### src/rtl/serial_sub_pkg.sv
// Shared definitions for the bit-serial subtractor: FSM states, WIDTH bounds
// and the bit-counter width helper.
package serial_sub_pkg;

    localparam int unsigned WIDTH_MIN = 2;
    localparam int unsigned WIDTH_MAX = 32;

    typedef enum logic [1:0] {
        ST_IDLE  = 2'd0,
        ST_SHIFT = 2'd1,
        ST_DONE  = 2'd2
    } state_t;

    // Counter only has to index bits 0..WIDTH-1.
    function automatic int unsigned cnt_width(input int unsigned w);
        return (w < 2) ? 1 : $clog2(w);
    endfunction

endpackage

### src/rtl/serial_subtractor_fs.sv
// Single-bit full subtractor: diff = a ^ b ^ b_in, borrow when a < b + b_in.
module full_subtractor (
    input  logic a,
    input  logic b,
    input  logic b_in,
    output logic diff,
    output logic b_out
);

    logic w_axb;

    assign w_axb = a ^ b;
    assign diff  = w_axb ^ b_in;
    assign b_out = (~a & b) | (~w_axb & b_in);

endmodule

### src/rtl/serial_subtractor.sv
// Bit-serial WIDTH-bit subtractor (a - b - borrow_in), LSB first, one bit/clock.
// Optional signed-overflow output enabled by defining SERIAL_SUB_OVERFLOW_EN.
module serial_subtractor
    import serial_sub_pkg::*;
#(
    parameter int unsigned WIDTH = 8
) (
    input  logic             clk,
    input  logic             rst,
    input  logic             start,
    input  logic [WIDTH-1:0] a,
    input  logic [WIDTH-1:0] b,
    input  logic             borrow_in,
    output logic             busy,
    output logic             done,
    output logic [WIDTH-1:0] diff,
    output logic             borrow_out
`ifdef SERIAL_SUB_OVERFLOW_EN
    ,
    output logic             overflow
`endif
);

    localparam int unsigned     CNT_W    = cnt_width(WIDTH);
    localparam logic [CNT_W-1:0] LAST_BIT = CNT_W'(WIDTH - 1);

    if (WIDTH < WIDTH_MIN || WIDTH > WIDTH_MAX) begin : g_bad_width
        $error("serial_subtractor: WIDTH must be within 2..32");
    end

    state_t           r_state;
    logic [WIDTH-1:0] r_a;
    logic [WIDTH-1:0] r_b;
    logic [WIDTH-1:0] r_diff;
    logic [CNT_W-1:0] r_cnt;
    logic             r_borrow;
    logic             r_borrow_out;
    logic             r_done;
    logic             r_busy;

    logic             w_accept;
    logic             w_last;
    logic             w_diff_bit;
    logic             w_borrow_next;

    assign w_accept = (r_state == ST_IDLE) && start;
    assign w_last   = (r_state == ST_SHIFT) && (r_cnt == LAST_BIT);

    full_subtractor u_fs (
        .a    (r_a[0]),
        .b    (r_b[0]),
        .b_in (r_borrow),
        .diff (w_diff_bit),
        .b_out(w_borrow_next)
    );

    always_ff @(posedge clk or posedge rst) begin
        if (rst) begin
            r_state <= ST_IDLE;
            r_busy  <= 1'b0;
            r_done  <= 1'b0;
        end else begin
            case (r_state)
                ST_IDLE: begin
                    r_done <= 1'b0;
                    if (start) begin
                        r_busy  <= 1'b1;
                        r_state <= ST_SHIFT;
                    end
                end
                ST_SHIFT: begin
                    if (r_cnt == LAST_BIT) begin
                        r_done  <= 1'b1;
                        r_state <= ST_DONE;
                    end
                end
                ST_DONE: begin
                    r_done  <= 1'b0;
                    r_busy  <= 1'b0;
                    r_state <= ST_IDLE;
                end
                default: begin
                    r_done  <= 1'b0;
                    r_busy  <= 1'b0;
                    r_state <= ST_IDLE;
                end
            endcase
        end
    end

    // Result bits enter at the MSB so that after WIDTH shifts bit 0 lands in diff[0].
    always_ff @(posedge clk or posedge rst) begin
        if (rst) begin
            r_a          <= '0;
            r_b          <= '0;
            r_diff       <= '0;
            r_cnt        <= '0;
            r_borrow     <= 1'b0;
            r_borrow_out <= 1'b0;
        end else if (w_accept) begin
            r_a          <= a;
            r_b          <= b;
            r_borrow     <= borrow_in;
            r_cnt        <= '0;
            r_diff       <= '0;
            r_borrow_out <= 1'b0;
        end else if (r_state == ST_SHIFT) begin
            r_diff   <= {w_diff_bit, r_diff[WIDTH-1:1]};
            r_a      <= r_a >> 1;
            r_b      <= r_b >> 1;
            r_borrow <= w_borrow_next;
            r_cnt    <= r_cnt + 1'b1;
            if (w_last) begin
                r_borrow_out <= w_borrow_next;
            end
        end
    end

`ifdef SERIAL_SUB_OVERFLOW_EN
    logic r_a_msb;
    logic r_b_msb;
    logic r_overflow;

    // Operand MSBs are kept because the shift registers have lost them by DONE.
    always_ff @(posedge clk or posedge rst) begin
        if (rst) begin
            r_a_msb    <= 1'b0;
            r_b_msb    <= 1'b0;
            r_overflow <= 1'b0;
        end else if (w_accept) begin
            r_a_msb    <= a[WIDTH-1];
            r_b_msb    <= b[WIDTH-1];
            r_overflow <= 1'b0;
        end else if (w_last) begin
            r_overflow <= (r_a_msb != r_b_msb) && (w_diff_bit != r_a_msb);
        end
    end

    assign overflow = r_overflow;
`endif

    assign busy       = r_busy;
    assign done       = r_done;
    assign diff       = r_diff;
    assign borrow_out = r_borrow_out;

endmodule

### config.mk
export PLATFORM = ihp-sg13g2
export DESIGN_NAME = serial_subtractor
export DESIGN_NICKNAME = d
export VERILOG_FILES = /design/src/rtl/serial_sub_pkg.sv /design/src/rtl/serial_subtractor_fs.sv /design/src/rtl/serial_subtractor.sv
export SDC_FILE = /design/constraint.sdc
export NUM_CORES = 1
export LEC_CHECK = 0
export ABC_AREA = 1
export BUFFER_PORTS_ARGS = -buffer_cell sg13g2_buf_4
export CORE_MARGIN = 30
export CORE_UTILIZATION = 50
export CTS_BUF_LIST = sg13g2_buf_2 sg13g2_buf_4 sg13g2_buf_8
export CTS_CLUSTER_SIZE = 5
export DETAILED_ROUTE_END_ITERATION = 6
export HOLD_SLACK_MARGIN = 0.12
export PLACE_DENSITY = 0.83
export SLEW_MARGIN = 30
export SYNTH_ARGS = -nofsm -noshare
export SYNTH_HDL_FRONTEND = slang
export SYNTH_SLANG_ARGS = --single-unit
### constraint.sdc
create_clock -name clk -period 1.3 [get_ports clk]
set_clock_uncertainty 0.2 [all_clocks]
set_input_delay 0.39 -clock clk [delete_from_list [all_inputs] [get_ports clk]]
set_output_delay 0.39 -clock clk [all_outputs]
set_load 0.005 [all_outputs]
==> metrics <==
slew margin rel.=90.2%; NumNets Final=238; Power Internal=2.89 mW; Die X=133 um; H-Tree Depth=3; status=finished, final reports clean; Power Dens Cells=1080 mW/mm^2; Fmax=0.852 GHz; r2r worst-path depth=5; input/output buffers=30; startpoint types=flip-flop; Tot GR Track Use=4.41%; Fillers=237; largest buffer count on any clock path=2; post-route cell area=0.00354 mm^2; top cell type's share of synthesized area=61.3%; most common cell after layout, fill and taps aside=nand2_1; utilization after layout=68.4%; fraction of layout instances using a drive strength above 1=23.3%; global-route wire length before repair=8400 um; P_leak=131 nW; cts-stage hold buffer count=16; share of total power in the clock network=13.5%; Max Cap Viol=0; TritonCTS sink count=33; WS Path Type=flip-flop to flip-flop; cell area after synthesis=0.00264 mm^2; minimum clock period=1.17 ns; Critical Path RT=1.20 ns; placed cells=191; most frequent cells in the layout=nand2_1 (48), buf_4 (39), dfrbpq_1 (33); flop-to-flop setup slack=0.13 ns; Worst Min Path Start=borrow_out$_DFFE_PP0P_; final hold vios=0; CP arrival=1.07 ns; Mapped Nets=173; FP Rows=19; DIE AREA=0.0176 mm^2; worst skew pair latency=0.22 ns; CTS tree=built; Worst-path clk slew=0.04 ns; max-fanout violation count=0; post-CTS sizing=0; Final ANT Viol Nets=0; Worst path top cell family by delay=buffers and inverters; final count of pins violating max slew=0; Worst Slack Setup Final=0.126 ns; final setup fails=0; register area share after synthesis=61.3%; FF-to-FF Start=r_state[0]$_DFFE_PP0P_; CP peak stage delay=0.22 ns; placed cell areas=0.00311 mm^2; Mapped Cells=153; number of setup buffers added after CTS=0; total CTS buffers=9; drt total wl=5360 um; Psw=0.937 mW; ant diodes=0; Final Wtd Congestion=0.509; hold endpoint=borrow_out$_DFFE_PP0P_; total number of vias=1286; top cell type by total area after synthesis=dfrbpq_1; combinational power share=30.6%; Synth Area per Inst=17.2 um^2; Post-DP HPWL=4010 um; Overflow after GRT=0; setup TNS=0 ns; RSZ-0062 raised after global routing=no; crit path buf inv count=2; number of synthesized register bits=33; worst reg2reg path endpoint=r_b[3]$_DFFE_PP0P_; vias in the first global route=1297; core area=0.00517 mm^2; Storage cell area=0.00162 mm^2; drt pass-1 iters=4; top cells by area, synth=dfrbpq_1 (61%), nand2_1 (13%), a22oi_1 (6.2%), inv_1 (3.7%), o21ai_1 (3.4%); area of the multi-input gates=798 um^2; Flop pwr share=56.0%; Remaining DRCs=0; slew of the pin with the lowest slew margin=0.245 ns; Die H=133 um; Syn-to-layout area delta=34.1%; Cell Count, Final, Fillers Out=223; num tapcells=0; Max Fanout on Critical Path=8; Distinct cells, synth=17; Avg Vias per Cell=5.77; pre-CTS setup slack=-0.00144 ns; critical path's slowest cell=buf_1; clk root buf=buf_4; Boundary Pins=31; WHS Path Cells=2; largest net degree at the start of global routing=9; 1st-iter DRT viols=42; initial antenna violation count=0; fin crit share=90.3%; Max IR drop VDD=0.00615 V; Sw Ratio=24.5%; wire length per cell=24.0 um; worst-path cell chain=inv_1 > nor2_1 > buf_1 > a22oi_1 > nand2_1; Min-Delay Path Class=flip-flop to flip-flop; Ys Warns=1; effective utilization at floorplan=51.0%; Crit. End Element=flip-flop
-- registers in the layout, indices dropped and copies added (netlist names) --
name	cells
diff	8
r_a	8
r_b	8
r_cnt	3
r_state	2
borrow_out	1
busy	1
done	1
r_borrow	1
-- metrics by stage --
step	hold WS, ns	total power [mW]
after detailed placement	0.0870	3.09
after global routing	0.134	4.03
after floorplan	0.0687	2.73
after CTS	0.120	3.85
final	0.112	3.83
after global placement	0.0832	3.02
-- cells by family after synthesis --
logic type      count (synthesis)  synth area share (%)
flops                          33                  61.3
compound gates                 32                  12.4
xor+xnor                        1                 0.551
simple gates                   60                  17.3
buf+inv                        27                  8.40
-- cell type report --
class | instances | area share, %
flip-flops and latches | 33 | 45.7
repair buffers | 60 | 23.4
multi-input cells | 93 | 22.6
clock buffers | 9 | 3.69
inverters | 21 | 3.54
clock inverters | 7 | 1.08
-- worst max-delay path by stage --
stage	cells past startpoint	slack (ns)	end	from
floorplan	5	0.11	r_a[0]$_DFFE_PP0P_	start
global placement	6	0.03	diff[0]$_DFFE_PP0P_	start
detailed placement	6	-0.001	diff[2]$_DFFE_PP0P_	start
CTS	5	0.14	r_a[6]$_DFFE_PP0P_	r_state[0]$_DFFE_PP0P_
global route	5	0.05	r_b[3]$_DFFE_PP0P_	r_state[0]$_DFFE_PP0P_
finish	5	0.13	r_b[3]$_DFFE_PP0P_	r_state[0]$_DFFE_PP0P_
-- power groups by stage --
| stage | Combinational [mW] | Clock [mW] | Sequential [mW] |
|---|---|---|---|
| floorplan | 0.610 | 0 | 2.11 |
| global route | 1.28 | 0.577 | 2.18 |
| detailed placement | 0.921 | 0 | 2.17 |
| finish | 1.17 | 0.515 | 2.14 |
| global placement | 0.881 | 0 | 2.14 |
| CTS | 1.17 | 0.532 | 2.14 |
-- worst min-delay path, stage by stage (launching register included) --
cell	delay (ns)
dfrbpq_1	0.18
nand3_1	0.04
nand2_1	0.05
-- cell usage after synthesis, drive strengths merged --
cell type	number
nor2	5
xor2	1
a22oi	15
dfrbpq	33
a21oi	4
nor2b	1
nand2	48
nand3	4
o21ai	10
inv	21
buf	6
a21o	3
nor3	2
-- per-layer routing --
layer   wire [um]  global-route usage (%)  vias to the layer above
Metal5          0                       0                        -
Metal2       2840                    11.1                      593
Metal1          -                       -                      661
Metal4        144                       0                        0
Metal3       2380                    7.02                       32
Power figures use the tool's default switching activity.
